[src/rtl/pwm_deadtime_gen_if.sv]
// Shadow-load bus for the dead-time PWM stage.
// The host drives the compare/dead-time values and the load strobe; the stage reports pending/ack.
interface pwm_deadtime_gen_if #(
    parameter int WIDTH    = 16,
    parameter int DT_WIDTH = 8
);
    logic [WIDTH-1:0]    cmp_in;
    logic [DT_WIDTH-1:0] dt_in;
    logic                load;
    logic                pending;
    logic                load_ack;

    modport master (output cmp_in, dt_in, load, input pending, load_ack);
    modport slave  (input cmp_in, dt_in, load, output pending, load_ack);
endinterface

[src/rtl/pwm_deadtime_gen.sv]
// Center-aligned complementary PWM with valley-synchronous shadow loading
// and programmable dead time between the high-side and low-side drives.
module pwm_deadtime_gen #(
    parameter int WIDTH    = 16,
    parameter int DT_WIDTH = 8
) (
    input  logic              clk,
    input  logic              reset,
    input  logic [WIDTH-1:0]  count,
    input  logic              up_down,
    input  logic              enable,
    pwm_deadtime_gen_if.slave ld,
    output logic              pwm_hi,
    output logic              pwm_lo
);
    typedef struct packed {
        logic [WIDTH-1:0]    cmp;
        logic [DT_WIDTH-1:0] dt;
    } cfg_t;

    typedef enum logic [2:0] {OFF, DT_TO_HI, HI_ON, DT_TO_LO, LO_ON} state_t;

    cfg_t                shadow, active;
    logic                pending_q, ack_q;
    logic                dir_q, raw_q;
    logic                apply;
    state_t              state, nxt;
    logic [DT_WIDTH-1:0] dt_cnt;
    logic                from_off;
    logic                in_dt, dt_zero;

    assign apply       = (~dir_q & up_down) | ~enable;
    assign ld.pending  = pending_q;
    assign ld.load_ack = ack_q;
    assign in_dt       = (state == DT_TO_HI) || (state == DT_TO_LO);
    assign dt_zero     = (active.dt == '0);

    // Shadow/active configuration; the active set only changes at a valley or while disabled.
    always_ff @(posedge clk or negedge reset) begin
        if (!reset) begin
            shadow    <= '0;
            active    <= '{cmp: '0, dt: '1};
            pending_q <= 1'b0;
            ack_q     <= 1'b0;
            dir_q     <= 1'b0;
            raw_q     <= 1'b0;
        end else begin
            dir_q <= up_down;
            raw_q <= enable && (count < active.cmp);
            ack_q <= apply && pending_q;
            if (apply && pending_q)
                active <= shadow;
            if (ld.load) begin
                shadow    <= '{cmp: ld.cmp_in, dt: ld.dt_in};
                pending_q <= 1'b1;
            end else if (apply) begin
                pending_q <= 1'b0;
            end
        end
    end

    // A gap entered from OFF has no side to fall back to, so it just runs out its
    // count and lands on whichever side the demand asks for at that point.
    always_comb begin
        nxt = state;
        if (!enable) begin
            nxt = OFF;
        end else begin
            case (state)
                OFF:      if (raw_q) nxt = dt_zero ? HI_ON : DT_TO_HI;
                          else       nxt = dt_zero ? LO_ON : DT_TO_LO;
                HI_ON:    if (!raw_q) nxt = dt_zero ? LO_ON : DT_TO_LO;
                LO_ON:    if (raw_q)  nxt = dt_zero ? HI_ON : DT_TO_HI;
                DT_TO_LO: if (raw_q && !from_off) nxt = HI_ON;
                          else if (dt_cnt == '0)  nxt = raw_q ? HI_ON : LO_ON;
                          else                    nxt = raw_q ? DT_TO_HI : DT_TO_LO;
                DT_TO_HI: if (!raw_q && !from_off) nxt = LO_ON;
                          else if (dt_cnt == '0)   nxt = raw_q ? HI_ON : LO_ON;
                          else                     nxt = raw_q ? DT_TO_HI : DT_TO_LO;
                default:  nxt = OFF;
            endcase
        end
    end

    always_ff @(posedge clk or negedge reset) begin
        if (!reset) begin
            state    <= OFF;
            pwm_hi   <= 1'b0;
            pwm_lo   <= 1'b0;
            dt_cnt   <= '0;
            from_off <= 1'b0;
        end else begin
            state  <= nxt;
            pwm_hi <= (nxt == HI_ON);
            pwm_lo <= (nxt == LO_ON);
            // Counter preloads with dt-1 so the gap lasts exactly dt cycles.
            if (!in_dt) begin
                dt_cnt   <= active.dt - 1'b1;
                from_off <= (state == OFF);
            end else begin
                dt_cnt <= dt_cnt - 1'b1;
            end
        end
    end
endmodule

[src/flat_wrapper.sv]
// flat-port wrapper written by rule: the top's interface ports become plain ports
module pwm_deadtime_gen_flat 
#(
    parameter int WIDTH    = 16,
    parameter int DT_WIDTH = 8
)
  (clk, reset, count, up_down, enable, pwm_hi, pwm_lo, ld_cmp_in, ld_dt_in, ld_load, ld_pending, ld_load_ack);
  pwm_deadtime_gen_if #(.WIDTH(WIDTH), .DT_WIDTH(DT_WIDTH)) ld_i ();
  input  logic clk;
  input  logic reset;
  input  logic [WIDTH-1:0] count;
  input  logic up_down;
  input  logic enable;
  output logic pwm_hi;
  output logic pwm_lo;
  input wire logic [$bits(ld_i.cmp_in)-1:0] ld_cmp_in;
  input wire logic [$bits(ld_i.dt_in)-1:0] ld_dt_in;
  input wire logic [$bits(ld_i.load)-1:0] ld_load;
  output wire logic [$bits(ld_i.pending)-1:0] ld_pending;
  output wire logic [$bits(ld_i.load_ack)-1:0] ld_load_ack;
  assign ld_i.cmp_in = ld_cmp_in;
  assign ld_i.dt_in = ld_dt_in;
  assign ld_i.load = ld_load;
  assign ld_pending = ld_i.pending;
  assign ld_load_ack = ld_i.load_ack;
  pwm_deadtime_gen #(.WIDTH(WIDTH), .DT_WIDTH(DT_WIDTH)) u_core (.clk(clk), .reset(reset), .count(count), .up_down(up_down), .enable(enable), .ld(ld_i), .pwm_hi(pwm_hi), .pwm_lo(pwm_lo));
endmodule
[config.mk]
export PLATFORM = ihp-sg13g2
export DESIGN_NAME = pwm_deadtime_gen_flat
export DESIGN_NICKNAME = d
export VERILOG_FILES = /design/src/rtl/pwm_deadtime_gen_if.sv /design/src/rtl/pwm_deadtime_gen.sv /design/src/flat_wrapper.sv
export SDC_FILE = /design/constraint.sdc
export NUM_CORES = 1
export LEC_CHECK = 0
export ABC_AREA = 1
export BUFFER_PORTS_ARGS = -buffer_cell sg13g2_buf_2
export CORE_MARGIN = 24
export CORE_UTILIZATION = 56
export CTS_CLUSTER_SIZE = 4
export DETAILED_ROUTE_END_ITERATION = 7
export PLACE_DENSITY = 0.86
export SLEW_MARGIN = 20
export SYNTH_ARGS = -nofsm -noshare
export SYNTH_HDL_FRONTEND = slang
export SYNTH_SLANG_ARGS = --single-unit
[constraint.sdc]
create_clock -name clk -period 1.4 [get_ports clk]
set_input_delay 0.14 -clock clk [delete_from_list [all_inputs] [get_ports clk]]
set_output_delay 0.14 -clock clk [all_outputs]
set_load 0.005 [all_outputs]
[ihp-sg13g2_excerpts/config.mk]
# Excerpt of ihp-sg13g2/config.mk
# The design's config.mk overrides what is set with ?=.
export DONT_USE_CELLS += \
sg13g2_lgcp_1 \
sg13g2_sighold \
sg13g2_slgcp_1 \
sg13g2_dfrbp_2
export CORE_MARGIN ?= 17.5
export PLACE_DENSITY ?= 0.65
export MIN_ROUTING_LAYER    ?= Metal2
export MAX_ROUTING_LAYER    ?= Metal5
[ihp-sg13g2_excerpts/tech.lef]
# Excerpt of ihp-sg13g2/lef/sg13g2_tech.lef
LAYER Metal1
  TYPE ROUTING ;
  DIRECTION HORIZONTAL ;
  PITCH 0.42 ;
  WIDTH 0.16 ;
END Metal1
LAYER Metal2
  TYPE ROUTING ;
  DIRECTION VERTICAL ;
  PITCH 0.48 ;
  WIDTH 0.20 ;
END Metal2
LAYER Metal3
  TYPE ROUTING ;
  DIRECTION HORIZONTAL ;
  PITCH 0.42 ;
  WIDTH 0.20 ;
END Metal3
LAYER Metal4
  TYPE ROUTING ;
  DIRECTION VERTICAL ;
  PITCH 0.48 ;
  WIDTH 0.20 ;
END Metal4
LAYER Metal5
  TYPE ROUTING ;
  DIRECTION HORIZONTAL ;
  PITCH 0.42 ;
  WIDTH 0.20 ;
END Metal5
# Excerpt of ihp-sg13g2/lef/sg13g2_stdcell.lef
SITE CoreSite
  CLASS CORE ;
  SIZE 0.48 BY 3.78 ;
END CoreSite
[ihp-sg13g2_excerpts/setRC.tcl]
# Excerpt of ihp-sg13g2/setRC.tcl
# Resistance in kohm and capacitance in pF, per um of wire. Final timing uses extracted values instead.
set_layer_rc -layer Metal2 -resistance 2.53519E-03 -capacitance 1.69121E-04
set_layer_rc -layer Metal3 -resistance 1.54329E-03 -capacitance 1.82832E-04
set_layer_rc -layer Metal4 -resistance 6.31424E-04 -capacitance 1.66454E-04
set_layer_rc -layer Metal5 -resistance 6.84051E-04 -capacitance 8.57431E-05
set_wire_rc -signal -resistance 2.07259E-03 -capacitance 1.73072E-04
set_wire_rc -clock -resistance 2.48603E-03 -capacitance 1.44812E-04
[ihp-sg13g2_excerpts/cells.lib]
/* Excerpt of the cell library that the flow read, with its values unchanged. Cells: for some kinds
   of gate, the type with the most total area after synthesis. It also covers part of the worst
   setup path after synthesis. Delay tables are given for some arcs of that path, cut to the rows
   and columns near its slews and loads. Of an arc's conditions, only those that set its delay on
   the path are kept. The other tables are samples, cut to their first index points. Everything else
   is left out. */
/* ihp-sg13g2/lib/sg13g2_stdcell_typ_1p20V_25C.lib */
library (sg13g2_stdcell_typ_1p20V_25C) {
  delay_model : table_lookup;
  capacitive_load_unit (1,pf);
  leakage_power_unit : "1pW";
  time_unit : "1ns";
  voltage_unit : "1V";
  nom_temperature : 25;
  nom_voltage : 1.2;
  operating_conditions (sg13g2_stdcell_typ_1p20V_25C) {
    process : 1;
    temperature : 25;
    voltage : 1.2;
  }
  power_lut_template (POWER_7x7ds1) {
    variable_1 : input_transition_time;
    variable_2 : total_output_net_capacitance;
  }
  lu_table_template (TIMING_DELAY_7x7ds1) {
    variable_1 : input_net_transition;
    variable_2 : total_output_net_capacitance;
  }
  power_lut_template (passive_POWER_7x1ds1) {
    variable_1 : input_transition_time;
  }
  cell (sg13g2_buf_4) {
    area : 14.5152;
    pin (X) {
      direction : "output";
      function : "A";
      timing () {
        related_pin : "A";
        timing_sense : positive_unate;
        timing_type : combinational;
        cell_rise (TIMING_DELAY_7x7ds1) {
          index_1 ("0.0186, 0.0966");
          index_2 ("0.001, 0.0936, 0.156");
          values ( \
            "0.0708627, 0.146472, 0.190494", \
            "0.112562, 0.189354, 0.233147" \
          );
        }
      }
    }
    pin (A) {
      direction : "input";
      capacitance : 0.00370215;
      rise_capacitance : 0.0038592;
      fall_capacitance : 0.00354511;
    }
  }
  cell (sg13g2_dfrbpq_1) {
    area : 48.9888;
    cell_leakage_power : 510.516;
    pin (Q) {
      direction : "output";
      function : "IQ";
      timing () {
        related_pin : "CLK";
        timing_sense : non_unate;
        timing_type : rising_edge;
        cell_rise (TIMING_DELAY_7x7ds1) {
          index_1 ("0.0186, 0.0966");
          index_2 ("0.001, 0.0234");
          values ( \
            "0.156312, 0.221556", \
            "0.193883, 0.259702" \
          );
        }
      }
    }
    pin (CLK) {
      direction : "input";
      capacitance : 0.00276968;
      rise_capacitance : 0.00296935;
      fall_capacitance : 0.00253673;
      internal_power () {
        rise_power (passive_POWER_7x1ds1) {
          index_1 ("0.0186, 0.0966, 0.174");
          values ( \
            "0.0110468, 0.0106605, 0.0106869" \
          );
        }
      }
    }
    pin (D) {
      direction : "input";
      capacitance : 0.00141962;
      rise_capacitance : 0.00140953;
      fall_capacitance : 0.00142972;
    }
    pin (RESET_B) {
      direction : "input";
      capacitance : 0.00508666;
      rise_capacitance : 0.00509659;
      fall_capacitance : 0.00507838;
    }
    ff (IQ,IQN) {
      clear : "RESET_B'";
      clocked_on : "CLK";
      next_state : "D";
    }
  }
  cell (sg13g2_inv_1) {
    area : 5.4432;
    cell_leakage_power : 63.0032;
    pin (Y) {
      direction : "output";
      function : "!(A)";
    }
    pin (A) {
      direction : "input";
      capacitance : 0.00286745;
      rise_capacitance : 0.0029192;
      fall_capacitance : 0.00281571;
    }
  }
  cell (sg13g2_inv_4) {
    area : 10.8864;
    pin (Y) {
      direction : "output";
      function : "!(A)";
      timing () {
        related_pin : "A";
        timing_sense : negative_unate;
        timing_type : combinational;
        cell_fall (TIMING_DELAY_7x7ds1) {
          index_1 ("0.0186, 0.0966");
          index_2 ("0.001, 0.0936");
          values ( \
            "0.0162646, 0.0721143", \
            "0.0319803, 0.117677" \
          );
        }
      }
    }
    pin (A) {
      direction : "input";
      capacitance : 0.0112211;
      rise_capacitance : 0.0114223;
      fall_capacitance : 0.0110198;
    }
  }
  cell (sg13g2_mux2_1) {
    area : 18.144;
    cell_leakage_power : 246.339;
    pin (X) {
      direction : "output";
      function : "(!S*A0)+(S*A1)";
    }
    pin (A0) {
      direction : "input";
      capacitance : 0.00278055;
      rise_capacitance : 0.00282301;
      fall_capacitance : 0.00273808;
    }
    pin (A1) {
      direction : "input";
      capacitance : 0.00288461;
      rise_capacitance : 0.0029269;
      fall_capacitance : 0.00284232;
    }
    pin (S) {
      direction : "input";
      capacitance : 0.00505031;
      rise_capacitance : 0.00509659;
      fall_capacitance : 0.00500403;
    }
  }
  cell (sg13g2_nand2_1) {
    area : 7.2576;
    cell_leakage_power : 81.2456;
    pin (Y) {
      direction : "output";
      function : "!(A*B)";
    }
    pin (A) {
      direction : "input";
      capacitance : 0.00288593;
      rise_capacitance : 0.00292764;
      fall_capacitance : 0.00284422;
    }
    pin (B) {
      direction : "input";
      capacitance : 0.00297812;
      rise_capacitance : 0.00309603;
      fall_capacitance : 0.0028602;
    }
  }
  cell (sg13g2_nand2_2) {
    area : 10.8864;
    pin (Y) {
      direction : "output";
      function : "!(A*B)";
      timing () {
        related_pin : "A";
        timing_sense : negative_unate;
        timing_type : combinational;
        cell_fall (TIMING_DELAY_7x7ds1) {
          index_1 ("0.0186, 0.0966");
          index_2 ("0.001, 0.0468, 0.078");
          values ( \
            "0.027759, 0.128487, 0.194985", \
            "0.0486642, 0.169885, 0.237191" \
          );
        }
      }
    }
    pin (A) {
      direction : "input";
      capacitance : 0.00559162;
      rise_capacitance : 0.00568422;
      fall_capacitance : 0.00549903;
    }
    pin (B) {
      direction : "input";
      capacitance : 0.00571313;
      rise_capacitance : 0.00595231;
      fall_capacitance : 0.00547395;
    }
  }
  cell (sg13g2_nor2b_2) {
    area : 12.7008;
    pin (Y) {
      direction : "output";
      function : "!(A+!B_N)";
      timing () {
        related_pin : "A";
        timing_sense : negative_unate;
        timing_type : combinational;
        cell_rise (TIMING_DELAY_7x7ds1) {
          index_1 ("0.0186, 0.0966");
          index_2 ("0.001, 0.0468");
          values ( \
            "0.0307219, 0.166918", \
            "0.0513053, 0.202243" \
          );
        }
      }
    }
    pin (A) {
      direction : "input";
      capacitance : 0.00567165;
      rise_capacitance : 0.00582798;
      fall_capacitance : 0.00551533;
    }
    pin (B_N) {
      direction : "input";
      capacitance : 0.00268047;
      rise_capacitance : 0.00272502;
      fall_capacitance : 0.00263592;
    }
  }
  cell (sg13g2_o21ai_1) {
    area : 9.072;
    cell_leakage_power : 126.64;
    pin (Y) {
      direction : "output";
      function : "!((A1+A2)*B1)";
      timing () {
        related_pin : "A2";
        timing_sense : negative_unate;
        timing_type : combinational;
        cell_fall (TIMING_DELAY_7x7ds1) {
          index_1 ("0.0186, 0.0966, 0.174");
          index_2 ("0.001, 0.0234");
          values ( \
            "0.0393224, 0.133673", \
            "0.0625656, 0.168741", \
            "0.0752713, 0.197652" \
          );
        }
      }
      internal_power () {
        related_pin : "B1";
        rise_power (POWER_7x7ds1) {
          index_1 ("0.0186, 0.0966, 0.174");
          index_2 ("0.001, 0.0234");
          values ( \
            "0.00172614, 0.00224959", \
            "0.00156982, 0.00200902", \
            "0.00172095, 0.00186158" \
          );
        }
      }
    }
    pin (A1) {
      direction : "input";
      capacitance : 0.00337155;
      rise_capacitance : 0.00346418;
      fall_capacitance : 0.00327892;
    }
    pin (A2) {
      direction : "input";
      capacitance : 0.0033406;
      rise_capacitance : 0.00352754;
      fall_capacitance : 0.00315366;
    }
    pin (B1) {
      direction : "input";
      capacitance : 0.00320963;
      rise_capacitance : 0.00329962;
      fall_capacitance : 0.00311964;
    }
  }
  cell (sg13g2_xnor2_1) {
    area : 14.5152;
    pin (Y) {
      direction : "output";
      function : "!(A^B)";
      timing () {
        related_pin : "B";
        timing_sense : positive_unate;
        timing_type : combinational;
        when : "A";
        cell_fall (TIMING_DELAY_7x7ds1) {
          index_1 ("0.0186, 0.0966, 0.174");
          index_2 ("0.001, 0.0234, 0.039");
          values ( \
            "0.0719399, 0.16319, 0.226812", \
            "0.103958, 0.197621, 0.261463", \
            "0.124748, 0.219568, 0.283388" \
          );
        }
      }
    }
    pin (A) {
      direction : "input";
      capacitance : 0.00562179;
      rise_capacitance : 0.00565498;
      fall_capacitance : 0.0055886;
    }
    pin (B) {
      direction : "input";
      capacitance : 0.00508831;
      rise_capacitance : 0.00510961;
      fall_capacitance : 0.00506701;
    }
  }
}
# ---- Word level (Yosys, flattened, before mapping)
# Index checks and enable logic that the tools add are counted.
# Widths: inputs -> output; s select.
dict set report op_classes {
  n_addsub 2
  order_cmp 1
  n_eq_ne 6
  muxes 15
  bitwise_logic 4
  reduce_logical 11
}
# op count
set ops {}
lappend ops {{$mux 3} 9}
lappend ops {{$logic_not 8->1} 2}
lappend ops {{$lt 16x16->1} 1}
lappend ops {{$sub 8x1->8 const B} 2}
lappend ops {{$pmux 3 s5} 1}
lappend ops {{$eq 3x2->1 const B} 3}
lappend ops {{$mux 8} 1}
lappend ops {{$eq 3x3->1 const B} 2}
lappend ops {{$logic_and 1x1->1} 4}
lappend ops {{$mux 2} 2}
lappend ops {{$eq 3x1->1 const B} 1}
lappend ops {{$logic_not 3->1} 1}
lappend ops {{$logic_not 1->1} 2}
lappend ops {{$mux 1} 2}
lappend ops {{$not 1->1} 2}
lappend ops {{$reduce_bool 2->1} 1}
lappend ops {{$and 1x1->1} 1}
lappend ops {{$logic_or 1x1->1} 1}
lappend ops {{$or 1x1->1} 1}
dict set report word_totals {
  ff_bits 66
  in_bits 45
  output_inout_bits 4
  word_cells 52
}

# ---- Logic depth before layout (Yosys ltp)
dict set report depth {
  word_depth 6
  mapped_depth 14
  depth_no_buf 14
}

# ---- Least setup slack after synthesis
# OpenSTA, ideal clock, no wires.
dict set report synth_timing {
  path_type {register to register}
  from {register u_core.state[0]}
  to {register u_core.dt_cnt[7]}
  setup_time_ns 0.124
  t_arrival_ns 1.027
  t_required_ns 1.276
  setup_slack_ns 0.249
  path_stages_with_launch 12
  n_path_buf 1
  period_less_slack_ns 1.151
  path_cell_list {dfrbpq_1 inv_4 nor2_2 buf_4 o21ai_1 nor2b_2 nand2_2 nor2_2 nand2_2 nor2_2 nand2_2 xnor2_1}
}
dict set report synth_between {
  elab_chain_len 3
  word_cells_on_any_way 4
  classes_between {eq/ne (2); mux (1); reduce/logical (1)}
}
# element line_no
set synth_lines {}
lappend synth_lines {{from (decl)} pwm_deadtime_gen.sv:27} ;# state_t state, nxt;
lappend synth_lines {{from (signal assigned)} pwm_deadtime_gen.sv:93} ;# state <= nxt;
lappend synth_lines {{$eq 3x1->1 / $eq 3x2->1 (equally long branches)} pwm_deadtime_gen.sv:35} ;# assign in_dt = (state == DT_TO_HI) || (state == DT_TO_LO);
lappend synth_lines {{$logic_or 1x1->1 *} pwm_deadtime_gen.sv:35}
lappend synth_lines {{$mux 8 *} pwm_deadtime_gen.sv:97} ;# if (!in_dt) begin
lappend synth_lines {{to (signal assigned)} pwm_deadtime_gen.sv:98} ;# dt_cnt <= active.dt - 1'b1;
lappend synth_lines {{to (signal assigned)} pwm_deadtime_gen.sv:101} ;# dt_cnt <= dt_cnt - 1'b1;
lappend synth_lines {{to (decl)} pwm_deadtime_gen.sv:28} ;# logic [DT_WIDTH-1:0] dt_cnt;
# Mark *: on every way between the ends. The rest lies on a longest branch, timed or not.
# A chain may end at the register's enable or synchronous reset.

# ---- Final worst setup path
# Same ends and word-level chain as after synthesis.

# ---- Cells and area after synthesis, for the excerpt's cell types
# cell_type count total_area_um2
set synth_cells_by_type {}
lappend synth_cells_by_type {dfrbpq_1 65 3184.3}
lappend synth_cells_by_type {o21ai_1 50 453.6}
lappend synth_cells_by_type {nand2_1 60 435.5}
lappend synth_cells_by_type {inv_1 47 255.8}
lappend synth_cells_by_type {mux2_1 8 145.2}
lappend synth_cells_by_type {xnor2_1 6 87.1}
lappend synth_cells_by_type {nand2_2 3 32.7}
lappend synth_cells_by_type {buf_4 1 14.5}
lappend synth_cells_by_type {nor2b_2 1 12.7}
lappend synth_cells_by_type {inv_4 1 10.9}
lappend synth_cells_by_type {{types not in the excerpt (17)} 88 821.7}
lappend synth_cells_by_type {total 330 5453.8}

# ---- Worst setup path after synthesis, arc by arc
# OpenSTA, ideal clock, no wires.
dict set report synth_path_start {
  path_type {register to register}
  launch_clk_at_ns 0.0000
}
# cell_type arc edge_in_out input_slew_ns output_load_pF arc_delay_ns
set synth_arcs {}
lappend synth_arcs {dfrbpq_1 {CLK to Q} {rise to rise} 0.0000 0.0204 0.2037}
lappend synth_arcs {inv_4 {A to Y} {rise to fall} 0.0916 0.0083 0.0376}
lappend synth_arcs {nor2_2 {B to Y} {fall to rise} 0.0248 0.0131 0.0701}
lappend synth_arcs {buf_4 {A to X} {rise to rise} 0.0757 0.0362 0.1305}
lappend synth_arcs {o21ai_1 {A2 to Y} {rise to fall} 0.0543 0.0112 0.0954}
lappend synth_arcs {nor2b_2 {A to Y} {fall to rise} 0.0859 0.0108 0.0803}
lappend synth_arcs {nand2_2 {A to Y} {rise to fall} 0.0731 0.0105 0.0663}
lappend synth_arcs {nor2_2 {B to Y} {fall to rise} 0.0540 0.0108 0.0729}
lappend synth_arcs {nand2_2 {A to Y} {rise to fall} 0.0675 0.0105 0.0645}
lappend synth_arcs {nor2_2 {B to Y} {fall to rise} 0.0540 0.0108 0.0729}
lappend synth_arcs {nand2_2 {A to Y} {rise to fall} 0.0675 0.0051 0.0510}
lappend synth_arcs {xnor2_1 {B to Y} {fall to fall} 0.0391 0.0014 0.0821}
dict set report synth_path_end {
  t_arrival_ns 1.0272
  t_required_ns 1.2764
  setup_slack_ns 0.2492
}

==> qor.yml <==
layout:
  nFillCells: 376
  layout_common_cells: "64 x dfrbpq_1, 62 x inv_1, 60 x nand2_1, 50 x o21ai_1, 49 x buf_2"
  layout.cells.non_filler: 459
  antenna_cells: 0
  mostFrequentLayoutCell: "dfrbpq_1"
  fin_util: 0.748
  fin_nets: 491
  final_layout_size_suffix_gt1_frac: 0.170
  area_delta_synth_final_pct: 27.5
timing:
  tns_ps: 0
  worst_pin_slew_ps: 237
  final_hold_viol_count: 0
  rsz0062_at_grt: "false"
  max_freq_mhz: 763
  layout_setup_ws_ps: 89.2
  post-route-period-util: 0.936
  drv_slew: 0
  drv_fanout: 1
  max_slew_margin: 0.906
  skew_ps: 6.76
  setup_violations: 0
  period_needed_ps: 1310
worst_setup_path:
  timing.rr.start: "u_core.state[0]"
  worstPathArrival_ps: 1520
  r2r_end: "u_core.dt_cnt[7]"
  critPathMaxStageDelay_ps: 240
  path_max_fanout: 5
  reg2reg_slack_ps: 90
  ff2ff_path_depth: 11
  worst_path_max_delay_cell: "dfrbpq_1"
  required_ps: 1610
  crit_start: "u_core.state[0]"
  timing_worst_setup_path_type: "register to register"
  endpoint_kind: "register"
  worstPathCellList: "inv_4, nor2_2, nand2b_2, o21ai_1, nor2b_2, nand2_2, nor2_2, nand2_2, nor2_2, nand2_2, xnor2_1"
  startpoint_type: "register"
yosys:
  avgSynthCellArea_um2: 16.5
  synth_seq_cells: 65
  yosysSeqAreaShare: 0.584
  syn_inst: 330
  netlist_area_um2: 5450
  yosys.cell_types.count: 27
  synth-main-ff-cell: "dfrbpq_1"
  synth_warnings: 1
  synth_nets: 375
drt:
  postRouteAntennaNets: 0
  vias: 2559
  metal2Wirelength_um: 6110
  wl_um: 10400
  first_iter_violations: 165
  metal3WireLength_um: 4040
  dr.pass1.iters: 4
  vias_per_cell: 5.58
  wl_per_cell_um: 22.7
  route.metal4.wl_um: 252
  top_layer: "Metal5"
  drc: 0
floorplan:
  tap_cells: 0
  rows: 25
  core_um2: 9300
  die-area_um2: 21500
  initial_core_util: 0.587
  die_w_um: 147
  die_y_um: 147
  io_pins: 49
global_route:
  grt_pass1_wl_um: 16300
  grt_pass1_vias: 2604
  overflow: 0
  gr-usage-all-layers: 0.0680
  antenna_found_initial: 0
  grt_max_degree: 17
clock_tree:
  cts_setup_buffers: 0
  cts.sinks: 65
  worstSkewPairLatency_ps: 330
  numCtsBuffers: 17
  cts_root_buf: "buf_4"
  clkTransAtPathRegs_ps: 30
  clockBufferDepth: 2
  cts_tree: "built"
  cts_max_level: 4
status:
  violations: "fanout limit"
  status: "complete, but fails checks"
power:
  ir_drop_v: 0.0106
  total_power_mw: 5.42
  p_per_area_nw_per_um2: 779
  leakagePower_nw: 205
run:
  cap_viol_max_count: 0
worst_hold_path:
  whs_path_depth: 3
  min_path_type: "input port to register"
  holdPathEnd: "u_core.pwm_lo"
  min_from: "enable"
placed_design:
  dp_cells: 400
  post-place-ws_ps: 48.8
  io_buffers: 48
  dp_hpwl_um: 7370
  globalplace.congestion: 0.493
-- flip-flops by register name, indices dropped and copies added, names as in the netlist --
name and flops:
u_core.ld.pending 1, u_core.pwm_hi 1, u_core.pwm_lo 1, u_core.state 2, u_core.dir_q 1, u_core.shadow 24, u_core.dt_cnt 8, u_core.raw_q 1
u_core.from_off 1, u_core.active 24, u_core.ld.load_ack 1
-- layout make-up --
class,instances,area (um^2),share of cell area
Clock buffer,17,392,0.0563
Multi-Input combinational cell,205,1900,0.273
Timing Repair Buffer,109,1130,0.163
Sequential cell,65,3190,0.458
Clock inverter,15,81.6,0.0117
Inverter,48,267,0.0383
-- critical path: cells and delay by family (launching register included) --
family | cells | cell delay (ps)
buffers and inverters | 1 | 50
xor gates and xnor gates | 1 | 90
AOI/OAI and AO/OA | 1 | 80
and+or+nand+nor | 8 | 720
DFF | 1 | 240
-- report_power, final --
group,switching (mW),total (mW),internal [mW]
clock,0.552,1.44,0.892
sequential,0.160,3.12,2.96
combinational,0.467,0.859,0.392
-- stage by stage --
| step | instance area, um^2 | hold WS (ps) |
|---|---|---|
| 4_1_cts | 6880 | 4.35 |
| 3_3_place_gp | 6030 | 238 |
| 6_report | 6960 | 44.3 |
| 2_1_floorplan | 5450 | 172 |
| 5_1_grt | 6960 | 47.9 |
| 3_5_place_dp | 6030 | 241 |
-- cells in the mapped netlist, drive strengths merged, types with 4 or more instances --
cell type  count  area share
a21oi         13       0.022
a22oi          7       0.014
nor4           4      0.0080
mux2           8       0.027
dfrbpq        65        0.58
nor2          21       0.030
o21ai         50       0.083
nand2         63       0.086
nor3           7       0.012
inv           48       0.049
xnor2          6       0.016
buf           12       0.020
nand2b        11       0.019
-- worst max-delay path by stage --
| stage | end | slack, ps | cells after the start |
|---|---|---|---|
| after floorplan | u_core.dt_cnt[7] | 250 | 11 |
| after global placement | u_core.dt_cnt[7] | 160 | 11 |
| after detailed placement | u_core.dt_cnt[7] | 50 | 11 |
| after CTS | u_core.dt_cnt[7] | 40 | 11 |
| after global routing | u_core.dt_cnt[7] | 8 | 11 |
| final | u_core.dt_cnt[7] | 90 | 11 |
-- what timing repair did --
| item | 4_1_cts | 5_1_grt |
|---|---|---|
| gates resized for setup | 0 | 3 |
| endpoints found under the setup margin | 0 | 2 |
| hold endpoints to repair | 22 | 4 |
| hold buffers | 23 | 4 |
-- cell families after synthesis --
kind of cell,synth area share
AOI/OAI and AO/OA,0.121
xor gates and xnor gates,0.0213
DFF,0.584
buffers and inverters,0.0692
and+or+nand+nor,0.178
muxes,0.0266
-- per-layer routing --
layer,global-route usage,up-vias
Metal2,0.180,1125
Metal1,-,1367
Metal5,0,-
Metal3,0.101,65
Metal4,0,2
No activity file was read; power rests on OpenSTA's default activity.
